This run uses the ASAP7 PDK with modified .lib files. The gates' delay, capacitance and power values were changed, so the results differ from those of the original ASAP7. The other PDK files (.lef, .gds, wire RC) are unchanged.

===== src/rtl/mesh_term_rx.sv =====
// mesh_term_rx: terminal endpoint on one external mesh port.
// Pops packets from the mesh with a fall-through pop protocol and checks
// each packet's destination. Accepted packets go into a small FIFO, which a
// local consumer drains over valid/ready. Misrouted packets are dropped and
// counted in a saturating counter.
//
// Handshakes:
//   mesh side : mesh_data is valid while mesh_pndng=1. The block samples
//               mesh_data on the rising edge that ends a cycle with
//               mesh_pop=1, and the mesh advances its head on that same edge.
//               mesh_pop is never high while mesh_pndng=0.
//   rx side   : a transfer happens on every rising edge where rx_valid=1 and
//               rx_ready=1. rx_data and rx_bdcst hold steady while
//               rx_valid=1 and rx_ready=0.
module mesh_term_rx #(
  parameter int         pckg_sz    = 41,
  parameter int         fifo_depth = 8,
  parameter int         MY_ROW     = 0,
  parameter int         MY_COL     = 0,
  parameter logic [7:0] bdcst      = 8'hFF
) (
  input  logic               clk,
  input  logic               reset,
  input  logic               mesh_pndng,
  input  logic [pckg_sz-1:0] mesh_data,
  output logic               mesh_pop,
  output logic               rx_valid,
  output logic [pckg_sz-1:0] rx_data,
  output logic               rx_bdcst,
  input  logic               rx_ready,
  input  logic               clr_cnt,
  output logic [15:0]        pkt_cnt,
  output logic [15:0]        err_cnt,
  output logic [1:0]         dbg_state
);

  localparam int         AW      = $clog2(fifo_depth);
  localparam int         EW      = pckg_sz + 1;
  localparam logic [AW:0] DEPTH_L = (AW+1)'(fifo_depth);
  localparam logic [3:0] ROW_ID  = 4'(MY_ROW);
  localparam logic [3:0] COL_ID  = 4'(MY_COL);

  typedef enum logic [1:0] {
    ST_IDLE = 2'd0,
    ST_CAPT = 2'd1,
    ST_GAP  = 2'd2
  } state_t;

  state_t             state_q, state_d;
  logic               run_q, run_d;
  logic [pckg_sz-1:0] cap_q, cap_d;
  logic [EW-1:0]      mem_q [fifo_depth];
  logic [EW-1:0]      mem_d [fifo_depth];
  logic [AW-1:0]      wr_ptr_q, wr_ptr_d;
  logic [AW-1:0]      rd_ptr_q, rd_ptr_d;
  logic [AW:0]        cnt_q, cnt_d;
  logic [15:0]        pkt_cnt_q, pkt_cnt_d;
  logic [15:0]        err_cnt_q, err_cnt_d;

  logic               pop_en;
  logic               in_capt;
  logic               is_bc;
  logic               is_match;
  logic               wr_en;
  logic               drop_en;
  logic               rd_en;
  logic               wr_ok;
  logic               full;
  logic [AW:0]        occ_eff;
  logic [7:0]         cap_nj;
  logic [3:0]         cap_row;
  logic [3:0]         cap_col;
  logic [EW-1:0]      head;

  // Destination classification of the packet captured on the pop edge.
  always_comb begin
    cap_nj   = cap_q[pckg_sz-1 -: 8];
    cap_row  = cap_q[pckg_sz-9 -: 4];
    cap_col  = cap_q[pckg_sz-13 -: 4];
    in_capt  = (state_q == ST_CAPT);
    is_bc    = (cap_nj == bdcst);
    is_match = (cap_row == ROW_ID) && (cap_col == COL_ID);
    wr_en    = in_capt && (is_bc || is_match);
    drop_en  = in_capt && !(is_bc || is_match);
  end

  // Occupancy as seen by the intake decision. A write still pending in CAPT
  // counts as occupied, so a pop can never overrun the buffer.
  always_comb begin
    occ_eff = cnt_q + (AW+1)'(wr_en);
    full    = (occ_eff >= DEPTH_L);
  end

  // Intake FSM: IDLE pops one packet, CAPT classifies it and GAP lets the
  // mesh present its next head. run_q keeps the pop low until the first
  // clock edge after reset is released.
  always_comb begin
    state_d = state_q;
    run_d   = 1'b1;
    pop_en  = 1'b0;
    case (state_q)
      ST_IDLE: begin
        if (run_q && mesh_pndng && !full) begin
          pop_en  = 1'b1;
          state_d = ST_CAPT;
        end
      end
      ST_CAPT: state_d = ST_GAP;
      ST_GAP:  state_d = ST_IDLE;
      default: state_d = ST_IDLE;
    endcase
  end

  // The capture register loads on the same edge that ends the pop cycle.
  always_comb begin
    cap_d = cap_q;
    if (pop_en) begin
      cap_d = mesh_data;
    end
  end

  // FIFO next state. A write and a read in the same cycle both happen.
  // A write into a full buffer goes ahead only when that read frees a slot.
  always_comb begin
    mem_d    = mem_q;
    rd_en    = rx_valid && rx_ready;
    wr_ok    = wr_en && ((cnt_q != DEPTH_L) || rd_en);
    wr_ptr_d = wr_ptr_q + AW'(wr_ok);
    rd_ptr_d = rd_ptr_q + AW'(rd_en);
    cnt_d    = cnt_q + (AW+1)'(wr_ok) - (AW+1)'(rd_en);
    if (wr_ok) begin
      mem_d[wr_ptr_q] = {is_bc, cap_q};
    end
  end

  // Saturating counters. clr_cnt wins over an increment in the same cycle.
  always_comb begin
    pkt_cnt_d = pkt_cnt_q;
    err_cnt_d = err_cnt_q;
    if (clr_cnt) begin
      pkt_cnt_d = '0;
      err_cnt_d = '0;
    end else begin
      if (wr_ok && (pkt_cnt_q != 16'hFFFF)) begin
        pkt_cnt_d = pkt_cnt_q + 16'd1;
      end
      if (drop_en && (err_cnt_q != 16'hFFFF)) begin
        err_cnt_d = err_cnt_q + 16'd1;
      end
    end
  end

  // FSM and capture registers.
  always_ff @(posedge clk or negedge reset) begin
    if (!reset) begin
      state_q <= ST_IDLE;
      run_q   <= 1'b0;
      cap_q   <= '0;
    end else begin
      state_q <= state_d;
      run_q   <= run_d;
      cap_q   <= cap_d;
    end
  end

  // FIFO storage and pointers. Storage is cleared so rx_data reads 0 after reset.
  always_ff @(posedge clk or negedge reset) begin
    if (!reset) begin
      for (int i = 0; i < fifo_depth; i++) begin
        mem_q[i] <= '0;
      end
      wr_ptr_q <= '0;
      rd_ptr_q <= '0;
      cnt_q    <= '0;
    end else begin
      for (int i = 0; i < fifo_depth; i++) begin
        mem_q[i] <= mem_d[i];
      end
      wr_ptr_q <= wr_ptr_d;
      rd_ptr_q <= rd_ptr_d;
      cnt_q    <= cnt_d;
    end
  end

  // Counter registers.
  always_ff @(posedge clk or negedge reset) begin
    if (!reset) begin
      pkt_cnt_q <= '0;
      err_cnt_q <= '0;
    end else begin
      pkt_cnt_q <= pkt_cnt_d;
      err_cnt_q <= err_cnt_d;
    end
  end

  // Output mapping. The head entry is read straight from storage.
  always_comb begin
    head      = mem_q[rd_ptr_q];
    mesh_pop  = pop_en;
    rx_valid  = (cnt_q != '0);
    rx_data   = head[pckg_sz-1:0];
    rx_bdcst  = head[pckg_sz];
    pkt_cnt   = pkt_cnt_q;
    err_cnt   = err_cnt_q;
    dbg_state = state_q;
  end

endmodule

===== config.mk =====
export PLATFORM = asap7
export DESIGN_NAME = mesh_term_rx
export DESIGN_NICKNAME = d
export VERILOG_FILES = /design/src/rtl/mesh_term_rx.sv
export SDC_FILE = /design/constraint.sdc
export NUM_CORES = 1
export LEC_CHECK = 0
export BC_NLDM_LIB_FILES = /design/modified/asap7sc7p5t_AO_RVT_FF_nldm_211120.lib /design/modified/asap7sc7p5t_INVBUF_RVT_FF_nldm_220122.lib /design/modified/asap7sc7p5t_OA_RVT_FF_nldm_211120.lib /design/modified/asap7sc7p5t_SIMPLE_RVT_FF_nldm_211120.lib /design/modified/asap7sc7p5t_SEQ_RVT_FF_nldm_220123.lib
export BUFFER_PORTS_ARGS = -buffer_cell BUFx4_ASAP7_75t_R
export CAP_MARGIN = 20
export CORE_UTILIZATION = 36
export CORNER = BC
export CTS_BUF_LIST = BUFx16f_ASAP7_75t_R
export CTS_CLUSTER_DIAMETER = 10
export DETAILED_ROUTE_END_ITERATION = 6
export SYNTH_ARGS = -nofsm -noshare
export SYNTH_HDL_FRONTEND = slang
export SYNTH_SLANG_ARGS = --single-unit

===== constraint.sdc =====
# times in ps, capacitances in fF
create_clock -name clk -period 450 [get_ports clk]
set_input_delay 67.5 -clock clk [delete_from_list [all_inputs] [get_ports clk]]
set_output_delay 67.5 -clock clk [all_outputs]
set_load 0.5 [all_outputs]

===== asap7_excerpts/config.mk =====
# Excerpt of asap7/config.mk
# A value set with ?= is a default, which the design's own settings replace.
export DONT_USE_CELLS          = *x1p*_ASAP7* *xp*_ASAP7*
export DONT_USE_CELLS          += SDF* ICG*
export IO_PLACER_H             ?= M4
export IO_PLACER_V             ?= M5
export PLACE_DENSITY ?= 0.60
export MIN_ROUTING_LAYER       ?= M2
export MIN_CLK_ROUTING_LAYER   ?= M4
export MAX_ROUTING_LAYER       ?= M7

===== asap7_excerpts/tech.lef =====
# Excerpt of asap7/lef/asap7_tech_1x_201209.lef
LAYER M1
  TYPE ROUTING ;
  DIRECTION VERTICAL ;
  PITCH 0.036 ;
  WIDTH 0.018 ;
END M1
LAYER M2
  TYPE ROUTING ;
  DIRECTION HORIZONTAL ;
  WIDTH 0.018 ;
  PITCH 0.045 0.036 ;
END M2
LAYER M3
  TYPE ROUTING ;
  DIRECTION VERTICAL ;
  PITCH 0.036 ;
  WIDTH 0.018 ;
END M3
LAYER M4
  TYPE ROUTING ;
  DIRECTION HORIZONTAL ;
  PITCH 0.048 ;
  WIDTH 0.024 ;
END M4
LAYER M5
  TYPE ROUTING ;
  DIRECTION VERTICAL ;
  PITCH 0.048 ;
  WIDTH 0.024 ;
END M5
LAYER M6
  TYPE ROUTING ;
  DIRECTION HORIZONTAL ;
  PITCH 0.064 ;
  WIDTH 0.032 ;
END M6
LAYER M7
  TYPE ROUTING ;
  DIRECTION VERTICAL ;
  PITCH 0.064 ;
  WIDTH 0.032 ;
  TYPE ROUTING ;
  DIRECTION VERTICAL ;
END M7
# Excerpt of asap7/lef/asap7sc7p5t_28_R_1x_220121a.lef
SITE asap7sc7p5t
  CLASS CORE ;
  SIZE 0.054 BY 0.270 ;
END asap7sc7p5t

===== asap7_excerpts/setRC.tcl =====
# Excerpt of asap7/setRC.tcl
# kohm/um and fF/um, for estimates until the routed wires are extracted.
set_layer_rc -layer M2 -resistance 4.62311E-02 -capacitance 1.84542E-01
set_layer_rc -layer M3 -resistance 3.63251E-02 -capacitance 1.53955E-01
set_layer_rc -layer M4 -resistance 2.03083E-02 -capacitance 1.89434E-01
set_layer_rc -layer M5 -resistance 1.93005E-02 -capacitance 1.71593E-01
set_layer_rc -layer M6 -resistance 1.18619E-02 -capacitance 1.76146E-01
set_layer_rc -layer M7 -resistance 1.25311E-02 -capacitance 1.47030E-01
set_wire_rc -signal -resistance 3.23151E-02 -capacitance 1.73323E-01
set_wire_rc -clock -resistance 5.13971E-02 -capacitance 1.44549E-01

===== asap7_excerpts/modified/cells.lib =====
/* modified .lib: these are not the original PDK's values */
/* Excerpt of the modified library that the flow read. It holds, for a selection of cell families,
   the type with the most total area after synthesis of run 1. It also covers part of the worst
   setup path after layout of run 1. Some of that path's arcs have their delay table, with only the
   index points near the path's slews and loads. Further tables are examples, with their first few
   index points only. All files have the units and conditions of the first. Everything else is left
   out. */
/* /design/modified/asap7sc7p5t_AO_RVT_FF_nldm_211120.lib (modified) */
library (asap7sc7p5t_AO_RVT_FF_nldm_211120) {
  delay_model : table_lookup;
  capacitive_load_unit (1,ff);
  leakage_power_unit : "1pW";
  time_unit : "1ps";
  voltage_unit : "1V";
  input_threshold_pct_fall : 50;
  input_threshold_pct_rise : 50;
  nom_voltage : 0.77;
  output_threshold_pct_fall : 50;
  output_threshold_pct_rise : 50;
  slew_lower_threshold_pct_fall : 10;
  slew_lower_threshold_pct_rise : 10;
  slew_upper_threshold_pct_fall : 90;
  slew_upper_threshold_pct_rise : 90;
  lu_table_template (delay_template_7x7_x1) {
    variable_1 : input_net_transition;
    variable_2 : total_output_net_capacitance;
  }
  power_lut_template (power_template_7x7_x1) {
    variable_1 : input_transition_time;
    variable_2 : total_output_net_capacitance;
  }
  cell (AO21x1_ASAP7_75t_R) {
    area : 0.08748;
    pin (Y) {
      direction : output;
      function : "(A1 * A2) + (B)";
      timing () {
        related_pin : "A2";
        timing_sense : positive_unate;
        timing_type : combinational;
        cell_fall (delay_template_7x7_x1) {
          index_1 ("10, 20");
          index_2 ("0.72, 1.44, 2.88");
          values ( \
            "21.4485, 24.5622, 29.9798", \
            "25.1869, 28.3442, 33.808" \
          );
        }
      }
    }
    pin (A1) {
      direction : input;
      capacitance : 0.551807;
    }
    pin (A2) {
      direction : input;
      capacitance : 0.564414;
    }
    pin (B) {
      direction : input;
      capacitance : 0.564672;
    }
  }
  cell (AOI21x1_ASAP7_75t_R) {
    area : 0.11664;
    leakage_power () {
      value : 43.628;
    }
    pin (Y) {
      direction : output;
      function : "(!A1 * !B) + (!A2 * !B)";
      internal_power () {
        related_pin : "B";
        when : "(!A1 * !A2)";
        rise_power (power_template_7x7_x1) {
          index_1 ("5, 10");
          index_2 ("0.36, 0.72, 1.44");
          values ( \
            "0.513184, 0.52074, 0.528592", \
            "0.504548, 0.508739, 0.516134" \
          );
        }
      }
    }
    pin (A1) {
      direction : input;
      capacitance : 1.10341;
    }
    pin (A2) {
      direction : input;
      capacitance : 0.969895;
    }
    pin (B) {
      direction : input;
      capacitance : 1.10504;
    }
  }
}
/* /design/modified/asap7sc7p5t_INVBUF_RVT_FF_nldm_220122.lib (modified) */
library (asap7sc7p5t_INVBUF_RVT_FF_nldm_211120) {
  lu_table_template (delay_template_7x7_x1) {
    variable_1 : input_net_transition;
    variable_2 : total_output_net_capacitance;
  }
  cell (BUFx12f_ASAP7_75t_R) {
    area : 0.26244;
    pin (Y) {
      direction : output;
      function : "A";
      timing () {
        related_pin : "A";
        timing_sense : positive_unate;
        timing_type : combinational;
        cell_rise (delay_template_7x7_x1) {
          index_1 ("5, 10, 20, 40");
          index_2 ("5.76, 11.52");
          values ( \
            "19.8905, 23.0328", \
            "22.4603, 25.5957", \
            "26.6653, 29.837", \
            "32.4282, 35.6526" \
          );
        }
      }
    }
    pin (A) {
      direction : input;
      capacitance : 2.21149;
    }
  }
  cell (BUFx2_ASAP7_75t_R) {
    area : 0.0729;
    leakage_power () {
      value : 41.7497;
    }
    pin (Y) {
      direction : output;
      function : "A";
    }
    pin (A) {
      direction : input;
      capacitance : 0.490486;
    }
  }
  cell (BUFx6f_ASAP7_75t_R) {
    area : 0.1458;
    pin (Y) {
      direction : output;
      function : "A";
      timing () {
        related_pin : "A";
        timing_sense : positive_unate;
        timing_type : combinational;
        cell_fall (delay_template_7x7_x1) {
          index_1 ("10, 20, 40");
          index_2 ("2.88, 5.76, 11.52");
          values ( \
            "22.587, 25.3231, 29.9891", \
            "27.7846, 30.5631, 35.1436", \
            "35.2444, 38.1771, 42.9699" \
          );
        }
      }
    }
    pin (A) {
      direction : input;
      capacitance : 1.13319;
    }
  }
  cell (INVx11_ASAP7_75t_R) {
    area : 0.18954;
    pin (Y) {
      direction : output;
      function : "!A";
      timing () {
        related_pin : "A";
        timing_sense : negative_unate;
        timing_type : combinational;
        cell_rise (delay_template_7x7_x1) {
          index_1 ("10, 20");
          index_2 ("5.76, 11.52, 23.04");
          values ( \
            "6.79529, 8.81788, 12.1388", \
            "8.68222, 11.3515, 15.4996" \
          );
        }
      }
    }
    pin (A) {
      direction : input;
      capacitance : 6.54155;
    }
  }
  cell (INVx1_ASAP7_75t_R) {
    area : 0.04374;
    leakage_power () {
      value : 24.7883;
    }
    pin (Y) {
      direction : output;
      function : "!A";
    }
    pin (A) {
      direction : input;
      capacitance : 0.635856;
    }
  }
}
/* /design/modified/asap7sc7p5t_OA_RVT_FF_nldm_211120.lib (modified) */
library (asap7sc7p5t_OA_RVT_FF_nldm_211120) {
  lu_table_template (delay_template_7x7_x1) {
    variable_1 : input_net_transition;
    variable_2 : total_output_net_capacitance;
  }
  cell (OA21x2_ASAP7_75t_R) {
    area : 0.10206;
    leakage_power () {
      value : 53.2769;
    }
    pin (Y) {
      direction : output;
      function : "(A1 * B) + (A2 * B)";
    }
    pin (A1) {
      direction : input;
      capacitance : 0.593623;
    }
    pin (A2) {
      direction : input;
      capacitance : 0.62255;
    }
    pin (B) {
      direction : input;
      capacitance : 0.610868;
    }
  }
  cell (OAI21x1_ASAP7_75t_R) {
    area : 0.11664;
    pin (Y) {
      direction : output;
      function : "(!A1 * !A2) + (!B)";
      timing () {
        related_pin : "A1";
        timing_sense : negative_unate;
        timing_type : combinational;
        cell_fall (delay_template_7x7_x1) {
          index_1 ("5, 10, 20");
          index_2 ("1.44, 2.88");
          values ( \
            "9.04637, 12.7091", \
            "10.1721, 13.9166", \
            "11.7666, 16.0342" \
          );
        }
      }
    }
    pin (A1) {
      direction : input;
      capacitance : 1.18964;
    }
    pin (A2) {
      direction : input;
      capacitance : 1.03576;
    }
    pin (B) {
      direction : input;
      capacitance : 1.32373;
    }
  }
}
/* /design/modified/asap7sc7p5t_SIMPLE_RVT_FF_nldm_211120.lib (modified) */
library (asap7sc7p5t_SIMPLE_RVT_FF_nldm_250407) {
  lu_table_template (delay_template_7x7) {
    variable_1 : input_net_transition;
    variable_2 : total_output_net_capacitance;
  }
  power_lut_template (power_template_7x7) {
    variable_1 : input_transition_time;
    variable_2 : total_output_net_capacitance;
  }
  cell (AND2x2_ASAP7_75t_R) {
    area : 0.08748;
    cell_leakage_power : 32.9002;
    leakage_power () {
      value : 32.9002;
    }
    pin (Y) {
      direction : output;
      function : "(A * B)";
      timing () {
        related_pin : "A";
        timing_sense : positive_unate;
        timing_type : combinational;
        cell_rise (delay_template_7x7) {
          index_1 ("5, 10");
          index_2 ("1.44, 2.88");
          values ( \
            "16.419, 19.2304", \
            "17.5149, 20.3236" \
          );
        }
      }
    }
    pin (A) {
      direction : input;
      capacitance : 0.599459;
    }
    pin (B) {
      direction : input;
      capacitance : 0.611632;
    }
  }
  cell (FAx1_ASAP7_75t_R) {
    area : 0.20412;
    cell_leakage_power : 93.0752;
    leakage_power () {
      value : 93.0752;
    }
    pin (CON) {
      direction : output;
      function : "(!A * !B) + (!A * !CI) + (!B * !CI)";
      timing () {
        related_pin : "A";
        timing_sense : negative_unate;
        timing_type : combinational;
        cell_rise (delay_template_7x7) {
          index_1 ("5, 10, 20");
          index_2 ("0.72, 1.44, 2.88");
          values ( \
            "14.1866, 18.0043, 25.5557", \
            "15.5544, 19.3849, 26.9588", \
            "18.0566, 21.8869, 29.4799" \
          );
        }
      }
    }
    pin (SN) {
      direction : output;
      function : "(A * B * !CI) + (A * !B * CI) + (!A * B * CI) + (!A * !B * !CI)";
    }
    pin (A) {
      direction : input;
      capacitance : 2.00241;
    }
    pin (B) {
      direction : input;
      capacitance : 2.19714;
    }
    pin (CI) {
      direction : input;
      capacitance : 1.61826;
    }
  }
  cell (NAND2x1_ASAP7_75t_R) {
    area : 0.08748;
    cell_leakage_power : 57.688;
    leakage_power () {
      value : 57.688;
    }
    pin (Y) {
      direction : output;
      function : "(!A) + (!B)";
      timing () {
        related_pin : "A";
        timing_sense : negative_unate;
        timing_type : combinational;
        cell_rise (delay_template_7x7) {
          index_1 ("5, 10, 20");
          index_2 ("0.72, 1.44, 2.88");
          values ( \
            "8.37534, 10.5378, 14.7412", \
            "10.1455, 12.3209, 16.5529", \
            "13.2778, 15.8662, 20.2651" \
          );
        }
      }
      internal_power () {
        related_pin : "B";
        rise_power (power_template_7x7) {
          index_1 ("5, 10");
          index_2 ("0.72, 1.44");
          values ( \
            "0.463596, 0.50686", \
            "0.422827, 0.460363" \
          );
        }
      }
    }
    pin (A) {
      direction : input;
      capacitance : 1.08977;
    }
    pin (B) {
      direction : input;
      capacitance : 1.09136;
    }
  }
  cell (NOR2x1_ASAP7_75t_R) {
    area : 0.08748;
    cell_leakage_power : 17.4317;
    leakage_power () {
      value : 17.4317;
    }
    pin (Y) {
      direction : output;
      function : "(!A * !B)";
      timing () {
        related_pin : "A";
        timing_sense : negative_unate;
        timing_type : combinational;
        cell_rise (delay_template_7x7) {
          index_1 ("5, 10");
          index_2 ("0.72, 1.44, 2.88");
          values ( \
            "9.6102, 12.2858, 17.519", \
            "11.3364, 14.0974, 19.3568" \
          );
        }
      }
    }
    pin (A) {
      direction : input;
      capacitance : 1.1657;
    }
    pin (B) {
      direction : input;
      capacitance : 1.18148;
    }
  }
  cell (OR3x1_ASAP7_75t_R) {
    area : 0.08748;
    cell_leakage_power : 28.3946;
    leakage_power () {
      value : 28.3946;
    }
    pin (Y) {
      direction : output;
      function : "(A) + (B) + (C)";
      timing () {
        related_pin : "A";
        timing_sense : positive_unate;
        timing_type : combinational;
        cell_rise (delay_template_7x7) {
          index_1 ("5, 10, 20");
          index_2 ("0.72, 1.44, 2.88");
          values ( \
            "12.0825, 14.6, 19.3186", \
            "13.7846, 16.3052, 21.0329", \
            "16.1095, 18.6664, 23.4589" \
          );
        }
      }
    }
    pin (A) {
      direction : input;
      capacitance : 0.745212;
    }
    pin (B) {
      direction : input;
      capacitance : 0.699033;
    }
    pin (C) {
      direction : input;
      capacitance : 0.736746;
    }
  }
  cell (TIEHIx1_ASAP7_75t_R) {
    area : 0.04374;
    cell_leakage_power : 0.319993;
    leakage_power () {
      value : 0.319993;
    }
    pin (H) {
      direction : output;
      function : "1";
    }
  }
  cell (XNOR2x2_ASAP7_75t_R) {
    area : 0.16038;
    cell_leakage_power : 100.337;
    leakage_power () {
      value : 100.337;
    }
    pin (Y) {
      direction : output;
      function : "(A * B) + (!A * !B)";
      timing () {
        related_pin : "A";
        timing_sense : non_unate;
        timing_type : combinational;
        cell_rise (delay_template_7x7) {
          index_1 ("5, 10");
          index_2 ("1.44, 2.88");
          values ( \
            "20.9427, 23.2327", \
            "22.1096, 24.4051" \
          );
        }
      }
    }
    pin (A) {
      direction : input;
      capacitance : 1.23375;
    }
    pin (B) {
      direction : input;
      capacitance : 1.15635;
    }
  }
}
/* /design/modified/asap7sc7p5t_SEQ_RVT_FF_nldm_220123.lib (modified) */
library (asap7sc7p5t_SEQ_RVT_FF_nldm_220123) {
  lu_table_template (delay_template_7x7) {
    variable_1 : input_net_transition;
    variable_2 : total_output_net_capacitance;
  }
  power_lut_template (passive_power_template_7x1) {
    variable_1 : input_transition_time;
  }
  cell (DFFASRHQNx1_ASAP7_75t_R) {
    area : 0.37908;
    leakage_power () {
      value : 89.6154;
    }
    pin (QN) {
      direction : output;
      function : "IQN";
      timing () {
        related_pin : "CLK";
        timing_sense : non_unate;
        timing_type : rising_edge;
        cell_fall (delay_template_7x7) {
          index_1 ("20, 40");
          index_2 ("1.44, 2.88");
          values ( \
            "53.7287, 61.3189", \
            "58.7048, 66.284" \
          );
        }
      }
    }
    pin (CLK) {
      direction : input;
      capacitance : 0.573593;
      internal_power () {
        when : "(!D * !RESETN * !SETN * !QN)";
        rise_power (passive_power_template_7x1) {
          index_1 ("5, 10, 20");
          values ( \
            "0.511785, 0.50438, 0.497207" \
          );
        }
      }
    }
    pin (D) {
      direction : input;
      capacitance : 0.710709;
    }
    pin (RESETN) {
      direction : input;
      capacitance : 0.915316;
    }
    pin (SETN) {
      direction : input;
      capacitance : 1.32748;
    }
    ff (IQN,IQNN) {
      clear : "!SETN";
      clocked_on : "CLK";
      next_state : "!D";
      preset : "!RESETN";
    }
  }
}

The following results are with the modified .lib, not the original.
* Cells and area after synthesis of run 1, for the excerpt's cell types *
instances and area
  cell              count  area of all instances (um^2)
  DFFASRHQNx1       422    159.972
  AOI21x1           211    24.611
  NAND2x1           277    24.232
  OA21x2            175    17.860
  AND2x2            176    15.396
  BUFx2             156    11.372
  AO21x1            94     8.223
  INVx1             176    7.698
  OR3x1             62     5.424
  OAI21x1           44     5.132
  NOR2x1            53     4.636
  BUFx6f            17     2.479
  XNOR2x2           12     1.925
  FAx1              1      0.204
  TIEHIx1           1      0.044
  other types (13)  310    32.003
  total             2187   321.212

* Cell delays on the worst setup path of the routed design of run 1 *
With extracted wires. A load is pins plus wire; the timer also models wire resistance, so a delay can differ from the table's value at that load.

launch
  path kind = reg2out
  clock arrival at the launching flip-flop = 108.1 ps

arc by arc
  cell         pins     transitions  wire delay to the input (ps)  input transition (ps)  fanout  load capacitance (fF)  cell delay (ps)
  DFFASRHQNx1  CLK->QN  rise->fall   0.0                           21.5                   3       2.59                   60.0
  BUFx6f       A->Y     fall->fall   0.2                           30.8                   4       10.57                  38.1
  BUFx12f      A->Y     fall->fall   0.8                           23.4                   2       9.61                   31.4
  INVx11       A->Y     fall->rise   1.0                           15.9                   8       20.42                  11.6
  BUFx12f      A->Y     rise->rise   2.8                           21.5                   5       7.96                   27.9
  BUFx12f      A->Y     rise->rise   0.9                           15.3                   5       7.19                   25.2
  OAI21x1      A1->Y    rise->fall   0.7                           14.0                   1       1.74                   11.5
  AO21x1       A2->Y    fall->fall   0.4                           18.2                   1       0.93                   25.4
  OA21x2       A2->Y    fall->fall   0.1                           13.7                   1       1.27                   23.7
  BUFx6f       A->Y     fall->fall   0.1                           12.8                   1       0.80                   22.0

end of the path
  arrival time = 392.0 ps
  data required time = 382.5 ps
  path slack = -9.5 ps

The following results are with the modified .lib, not the original.
==> metrics.json, run 1 <==
{
  "status": {
    "outcome": "finished with violations",
    "failed_checks": "negative setup slack"
  },
  "cells_and_area": {
    "antenna_cells_inserted": 0,
    "flow.area_growth_from_synthesis_pct": 18.32,
    "nNetsFinal": 2777,
    "final_design_area_no_fill_sq_um": 380.1,
    "drive_gt1_frac": 0.3246
  },
  "routing": {
    "drt_first_pass_iters": 4,
    "wl_m2_um": 3074,
    "routed-via-count": 22600,
    "wl_per_cell_um": 2.654,
    "drt-vias-per-instance": 7.465,
    "totalWireLength_um": 8034,
    "drcViolationCount": 0,
    "wl_m4_um": 853,
    "detail_route.iter0.violations": 431,
    "ant_nets": 0,
    "wl_m3_um": 3967
  },
  "critical_path": {
    "crit-reg2reg-capture": "mem_q[60]",
    "worstPathRequired_ps": 383,
    "ff2ff_path_depth": 7,
    "r2r_slack_ps": 55,
    "crit_chain": "BUFx6f, BUFx12f, INVx11, BUFx12f, BUFx12f, OAI21x1, AO21x1, OA21x2, BUFx6f",
    "r2r_start": "cnt_q[0]",
    "cp.arrival_ps": 392,
    "worstSetupStartpointType": "flop",
    "cp_startpoint": "rd_ptr_q[0]",
    "path_common_cell": "BUFx12f",
    "timing.setup.critical_path_class": "reg2out",
    "cp_max_delay_cell": "DFFASRHQNx1",
    "critical_path_peak_fanout": 8,
    "timing.critical_path.slowest_cell_delay_ps": 60,
    "end_kind": "primary output"
  },
  "floorplanning": {
    "placement_rows": 110,
    "num_io_pins": 124,
    "coreArea_sq_um": 885.3,
    "area_of_the_die_sq_um": 1016,
    "die_width_um": 31.87,
    "start_util": 0.3628,
    "die_y_um": 31.87
  },
  "cts": {
    "reg_clk_slew_reported_paths_ps": 23,
    "worstSkewPairLatency_ps": 110,
    "ctsRootBufferMaster": "BUFx16f",
    "deepest_clock_path_buffer_count": 3,
    "h_tree_levels": 1,
    "cts_tree": "built",
    "numClockSinks": 422,
    "cts_made_buffers": 29
  },
  "timing": {
    "hold_violations": 0,
    "max_freq_mhz": 2177,
    "final_layout_setup_total_negative_slack_ps": -179.9,
    "slew_at_the_pin_with_the_worst_max_slew_slack_ps": 184.4,
    "finalCriticalPeriod_ps": 459.5,
    "grt_setup_unrepaired": "true",
    "max_slew_margin": 0.4237,
    "hold_slack_ps": 10.62,
    "finClkSkew_ps": 11.46,
    "final_max_slew_viol_count": 0,
    "fin_ws_ps": -9.453,
    "timing.final.crit_share": 1.021,
    "setup_viol": 34
  },
  "min_path": {
    "hold_path_end": "pkt_cnt[8]",
    "worst_hold_startpoint": "clr_cnt",
    "hold_path_class": "in2reg",
    "whs_path_depth": 4
  },
  "power_and_ir_drop": {
    "p_total_mw": 7.327,
    "worst_ir_drop_vdd_uv": 6677,
    "total_switching_power_mw": 2.005,
    "comb_power_share": 0.468,
    "switching_share": 0.2736,
    "internal_cell_power_mw": 5.322,
    "clock_power_share": 0.229,
    "cellLeakagePower_nw": 111.7,
    "powerDensity_nw_per_um2": 19280,
    "seqPwrFrac": 0.303
  },
  "place": {
    "place.port_buffers": 123,
    "routabilityCongestion": 0.5574,
    "dpl.hpwl_um": 4955,
    "post-place-ws_ps": 47.97,
    "placed_area_sq_um": 353.8
  },
  "logic_synthesis": {
    "ys_seq_elements": 422,
    "synth_cells": 2187,
    "synth_ff_type": "DFFASRHQNx1",
    "synth.top_cell.area_share": 0.4980,
    "syn-cell-area_sq_um": 321.2,
    "netlist_top_cells_area": "DFFASRHQNx1, AOI21x1, NAND2x1",
    "yosysUniqueCellTypes": 28,
    "synthesis.yosys.warnings": 1,
    "synth_async_reset_ratio": 1.000,
    "average_cell_area_after_synthesis_sq_um": 0.1469,
    "synth.largest_area_cell": "DFFASRHQNx1",
    "seq_area_frac_synth": 0.4980
  },
  "global_route": {
    "grt.overflow.total": 0,
    "grt_start_max_net_pins": 53,
    "grt_pass1_vias": 20180,
    "grt_first_pass_wirelength_um": 11830,
    "gr-usage-all-layers": 0.09204
  },
  "flow_run": {
    "max-cap-violations": 0
  }
}
==> registers in the layout, summed over array words and instances (netlist names) <==
signal / flops
run_q: 1
cnt_q: 4
mem_q: 336
pkt_cnt: 16
rd_ptr_q: 3
wr_ptr_q: 3
err_cnt: 16
cap_q: 41
dbg_state: 2
==> power by group through the flow <==
stage,Clock [mW],Sequential (mW),Combinational (mW)
after floorplan,0,2.07,2.37
after global placement,0,2.28,2.81
after detailed placement,0,2.28,2.81
after CTS,1.69,2.22,3.07
after global routing,1.74,2.23,3.53
final,1.68,2.22,3.43
==> synth_stat cells (2+ instances only) <==
master,n
AND2x2,176
OR2x2,46
OA21x2,175
OR4x1,23
AO21x1,94
BUFx6f,17
BUFx2,156
NAND2x1,277
BUFx3,23
OR5x1,3
DFFASRHQNx1,422
XNOR2x2,12
AOI21x1,211
INVx1,176
NOR3x1,2
AND3x1,66
NOR2x1,53
AND4x1,7
OR3x1,62
OA211x2,128
BUFx4f,7
AND5x1,2
OAI21x1,44
==> how the worst max path moves through the flow <==
| stage | end | slack (ps) | depth (start not counted) |
|---|---|---|---|
| after floorplan | cnt_q[2] | 78 | 11 |
| after global placement | mem_q[55] | 52 | 8 |
| after detailed placement | mem_q[54] | 48 | 8 |
| after CTS | rx_bdcst | -18 | 7 |
| after global routing | rx_data[18] | -23 | 9 |
| final | rx_data[16] | -9 | 9 |
==> cell families after synthesis <==
kind of cell | Yosys count | share of synthesized area
other | 1 | 0.0001362
buffers and inverters | 379 | 0.07589
adder cells (fa/ha/maj) | 1 | 0.0006355
XOR/XNOR | 12 | 0.005992
AO/OA/AOI/OAI | 654 | 0.2214
AND/OR/NAND/NOR | 718 | 0.1979
flip-flops | 422 | 0.4980
==> worst max-delay path, delay by kind of cell, from the launching register on <==
family	cells	cell delay (ps)
AOI/OAI and AO/OA	3	61
buffers and inverters	6	156
DFF	1	60
==> cell usage in the layout (no fill, tap or decap), types with 12 or more instances in the layout <==
cell type	count
AND3x1	65
DFFASRHQNx1	422
OA21x2	175
BUFx6f	80
OR3x1	62
OA211x2	128
AO21x1	94
BUFx4	85
BUFx16f	33
NAND2x1	274
BUFx3	42
OR4x1	23
BUFx2	48
BUFx12f	27
AOI21x1	211
TIEHIx1	423
NOR2x1	53
AND2x2	176
INVx1	177
OAI21x1	44
XNOR2x2	12
OR2x2	46
==> routing by layer <==
metal / GRT usage / up-vias
M7: 0 / -
M1: - / 7852
M2: 0.2270 / 13180
M6: 0 / 0
M3: 0.1896 / 1431
M5: 0.01045 / 2
M4: 0.02232 / 130
==> through the flow <==
step             util  cells
3_3_place_gp   0.3996   2890
3_5_place_dp   0.3996   2890
5_1_grt        0.4293   3027
4_1_cts        0.4226   3005
6_report       0.4293   3027
2_1_floorplan       -   2609
==> what timing repair did <==
item,CTS,global route
pin swaps,5,22
gates cloned,7,17
resized for setup,74,107
endpoints found under the hold margin,105,0
setup buffers,9,5
hold buffers,47,0
endpoints found under the setup margin,42,42
==> layout make-up <==
cell class / count / area (sq um)
repair inverters: 2 / 0.1458
fillers: 4361 / 505.2
well taps: 276 / 8.048
clock buffers: 33 / 10.59
tie cells: 423 / 18.50
flip-flops and latches: 422 / 160.0
inverters: 176 / 7.873
clock inverters: 19 / 1.925
multi-input cells: 1385 / 137.3
repair buffers: 291 / 35.76
No activity file was read; power rests on OpenSTA's default activity.
==> run 2: changes to the inputs <==
SKIP_LAST_GASP = 1   (was not set)
The following results are with the modified .lib, not the original.
==> run 2 against run 1 <==
- the run still ends with negative setup slack unresolved
- cell count decreased by 0.23%
- combinational power decreased by 7.6%
- sequential cell count unchanged
- core utilization decreased by 0.41 points
- largest power group unchanged
- routed wire length about the same
- die area unchanged
- total power decreased by 3.5%
- worst hold slack improved by 0.51 ps
- via count decreased by 0.80%
- critical path type unchanged
- global-route usage unchanged
==> metrics.json, run 2 (synthesis gave the netlist of run 1 again) <==
{
  "timing": {
    "max_slew_margin": {"value": 0.4067, "change": "-0.01707"},
    "fin_ws": {"value": -11.73, "unit": "ps", "change": "-2.280 ps"},
    "timing.final.crit_share": {"value": 1.026, "change": "+0.005067"},
    "setup_viol": {"value": 36, "change": "+5.9%"},
    "max_freq": {"value": 2166, "unit": "MHz", "change": "-0.49%"},
    "final_max_slew_viol_count": {"value": 0, "change": "unchanged"},
    "finClkSkew": {"value": 11.12, "unit": "ps", "change": "-0.3450 ps"},
    "grt_setup_unrepaired": "true",
    "slew_at_the_pin_with_the_worst_max_slew_slack": {"value": 189.9, "unit": "ps", "change": "+5.462 ps"},
    "finalCriticalPeriod": {"value": 461.7, "unit": "ps", "change": "+2.280 ps"},
    "hold_violations": {"value": 0, "change": "unchanged"}
  },
  "cells_and_area": {
    "nNetsFinal": {"value": 2770, "change": "-0.25%"},
    "flow.area_growth_from_synthesis_pct": 17.19,
    "layout_top_registers": "mem_q (336), cap_q (41)",
    "largest_register_ff_count": {"value": 336, "change": "unchanged"},
    "antenna_cells_inserted": {"value": 0, "change": "unchanged"},
    "drive_gt1_frac": {"value": 0.3222, "change": "-0.002452"},
    "n_fill_cell": {"value": 4375, "change": "+0.32%"},
    "top_register": "mem_q",
    "final_design_area_no_fill": {"value": 376.4, "unit": "sq um", "change": "-0.96%"},
    "mostFrequentLayoutCell": "TIEHIx1",
    "most-common-layout-cells": "TIEHIx1, DFFASRHQNx1, NAND2x1"
  },
  "routing": {
    "totalWireLength": {"value": 8030, "unit": "um", "change": "about the same"},
    "drt-vias-per-instance": {"value": 7.423, "change": "-0.57%"},
    "wl_m2": {"value": 3072, "unit": "um", "change": "about the same"},
    "wl_per_cell": {"value": 2.659, "unit": "um", "change": "+0.18%"},
    "detail_route.iter0.violations": {"value": 472, "change": "+9.5%"},
    "wl_m3": {"value": 3979, "unit": "um", "change": "+0.30%"},
    "ant_nets": {"value": 0, "change": "unchanged"},
    "wl_m4": {"value": 842, "unit": "um", "change": "-1.3%"},
    "drcViolationCount": {"value": 0, "change": "unchanged"},
    "drt_first_pass_iters": {"value": 3, "change": "-1"},
    "routed-via-count": {"value": 22420, "change": "-0.80%"}
  },
  "critical_path": {
    "crit_chain": "BUFx3, BUFx4, OR2x2, OAI21x1, AO21x1, OA21x2, BUFx4",
    "cp-endpoint": "rx_data[21]",
    "ff2ff_path_depth": {"value": 7, "change": "unchanged"},
    "crit-reg2reg-capture": "mem_q[56]",
    "cp.arrival": {"value": 394, "unit": "ps", "change": "+2 ps"},
    "r2r_slack": {"value": 46, "unit": "ps", "change": "-9 ps"},
    "cp_max_delay_cell": "DFFASRHQNx1",
    "r2r_start": "cnt_q[0]",
    "cp_startpoint": "rd_ptr_q[0]",
    "worstPathRequired": {"value": 383, "unit": "ps", "change": "about the same"},
    "critical_path_peak_fanout": {"value": 6, "change": "-2"},
    "timing.critical_path.slowest_cell_delay": {"value": 75, "unit": "ps", "change": "+15 ps"},
    "timing.setup.critical_path_class": "reg2out",
    "worstSetupStartpointType": "flop",
    "end_kind": "primary output",
    "path_common_cell": "BUFx4"
  },
  "global_route": {
    "grt_pass1_vias": {"value": 20190, "change": "+0.079%"},
    "grt.overflow.total": {"value": 0, "change": "unchanged"},
    "grt_start_max_net_pins": {"value": 53, "change": "unchanged"},
    "grt_first_pass_wirelength": {"value": 11830, "unit": "um", "change": "unchanged"},
    "gr-usage-all-layers": {"value": 0.09204, "change": "unchanged"}
  },
  "place": {
    "placed_area": {"value": 353.8, "unit": "sq um", "change": "unchanged"},
    "dpl.hpwl": {"value": 4955, "unit": "um", "change": "unchanged"},
    "post-place-ws": {"value": 47.97, "unit": "ps", "change": "unchanged"},
    "routabilityCongestion": {"value": 0.5574, "change": "unchanged"},
    "place.port_buffers": {"value": 123, "change": "unchanged"}
  },
  "floorplanning": {
    "num_io_pins": {"value": 124, "change": "unchanged"},
    "start_util": {"value": 0.3628, "change": "unchanged"},
    "coreArea": {"value": 885.3, "unit": "sq um", "change": "unchanged"},
    "die_width": {"value": 31.87, "unit": "um", "change": "unchanged"},
    "placement_rows": {"value": 110, "change": "unchanged"},
    "area_of_the_die": {"value": 1016, "unit": "sq um", "change": "unchanged"},
    "die_y": {"value": 31.87, "unit": "um", "change": "unchanged"}
  },
  "cts": {
    "ctsRootBufferMaster": "BUFx16f",
    "reg_clk_slew_reported_paths": {"value": 23, "unit": "ps", "change": "about the same"},
    "cts_tree": "built",
    "deepest_clock_path_buffer_count": {"value": 3, "change": "unchanged"},
    "numClockSinks": {"value": 422, "change": "unchanged"},
    "worstSkewPairLatency": {"value": 109, "unit": "ps", "change": "about the same"},
    "h_tree_levels": {"value": 1, "change": "unchanged"},
    "cts_made_buffers": {"value": 29, "change": "unchanged"}
  },
  "flow_run": {
    "max-cap-violations": {"value": 0, "change": "unchanged"}
  },
  "power_and_ir_drop": {
    "p_total": {"value": 7.071, "unit": "mW", "change": "-3.5%"},
    "powerDensity": {"value": 18780, "unit": "nW/um^2", "change": "-2.6%"},
    "cellLeakagePower": {"value": 109.7, "unit": "nW", "change": "-1.8%"},
    "worst_ir_drop_vdd": {"value": 5634, "unit": "uV", "change": "-16%"}
  },
  "min_path": {
    "hold_path_class": "in2reg",
    "whs_path_depth": {"value": 4, "change": "unchanged"}
  },
  "status": {
    "outcome": "finished with violations",
    "failed_checks": "negative setup slack"
  }
}
run 2: cell count changes in the layout (fill, tap and decap cells not counted), sizes merged:
cell  previous run  this run
BUF            324       317
run 2: area by class of cell:
type,instances,area (sq um),area share
clock buffers,33,10.59,0.02812
clock inverters,19,1.925,0.005113
inverters,176,7.844,0.02084
multi-input cells,1385,137.1,0.3643
flip-flops and latches,422,160.0,0.4250
well taps,276,8.048,0.02138
tie cells,423,18.50,0.04915
repair buffers,284,32.27,0.08572
repair inverters,2,0.1458,0.0003873
run 2: worst min path at each step:
| stage | start | to |
|---|---|---|
| global placement | mem_q[300] | mem_q[300] |
| finish | clr_cnt | pkt_cnt[8] |
| floorplan | reset | cap_q[0] |
| global route | mesh_data[34] | cap_q[34] |
| detailed placement | mem_q[300] | mem_q[300] |
| CTS | mesh_data[31] | cap_q[31] |
run 2: critical path: cells and delay by family (launching register included):
family / cells / cell delay, ps
and+or+nand+nor: 1 / 28
buffers and inverters: 3 / 123
AOI/OAI and AO/OA: 3 / 57
DFF: 1 / 75
run 2: what timing repair did:
action | CTS | global route
hold buffers | 47 | 0
cloned | 7 | 13
pin swaps | 0 | 17
setup endpoints to repair | 42 | 42
gates resized for setup | 35 | 53
hold endpoints to repair | 105 | 0
setup buffers | 9 | 2
run 2: per-stage QoR:
stage               hold slack, ps  TNS, ps  instances  utilization
floorplan                    47.22        0       2609            -
detailed placement           51.80        0       2890       0.3996
global route                 3.509   -758.6       3020       0.4252
CTS                          1.636   -624.0       3005       0.4213
finish                       11.13   -190.5       3020       0.4252
global placement             51.76        0       2890       0.3996
run 2: where the power goes:
group	internal (mW)	leakage (nW)	switching [mW]
clock	1.09	6.00	0.591
combinational	2.04	80.5	1.13
sequential	1.98	23.3	0.243
total	5.11	110	1.96
run 2: layer usage:
metal,vias to the layer above,track usage,part of all wire
M3,1368,0.1896,0.50
M7,-,0,0
M1,7838,-,-
M6,0,0,0
M5,0,0.01057,0.017
M4,115,0.02247,0.10
M2,13100,0.2266,0.38
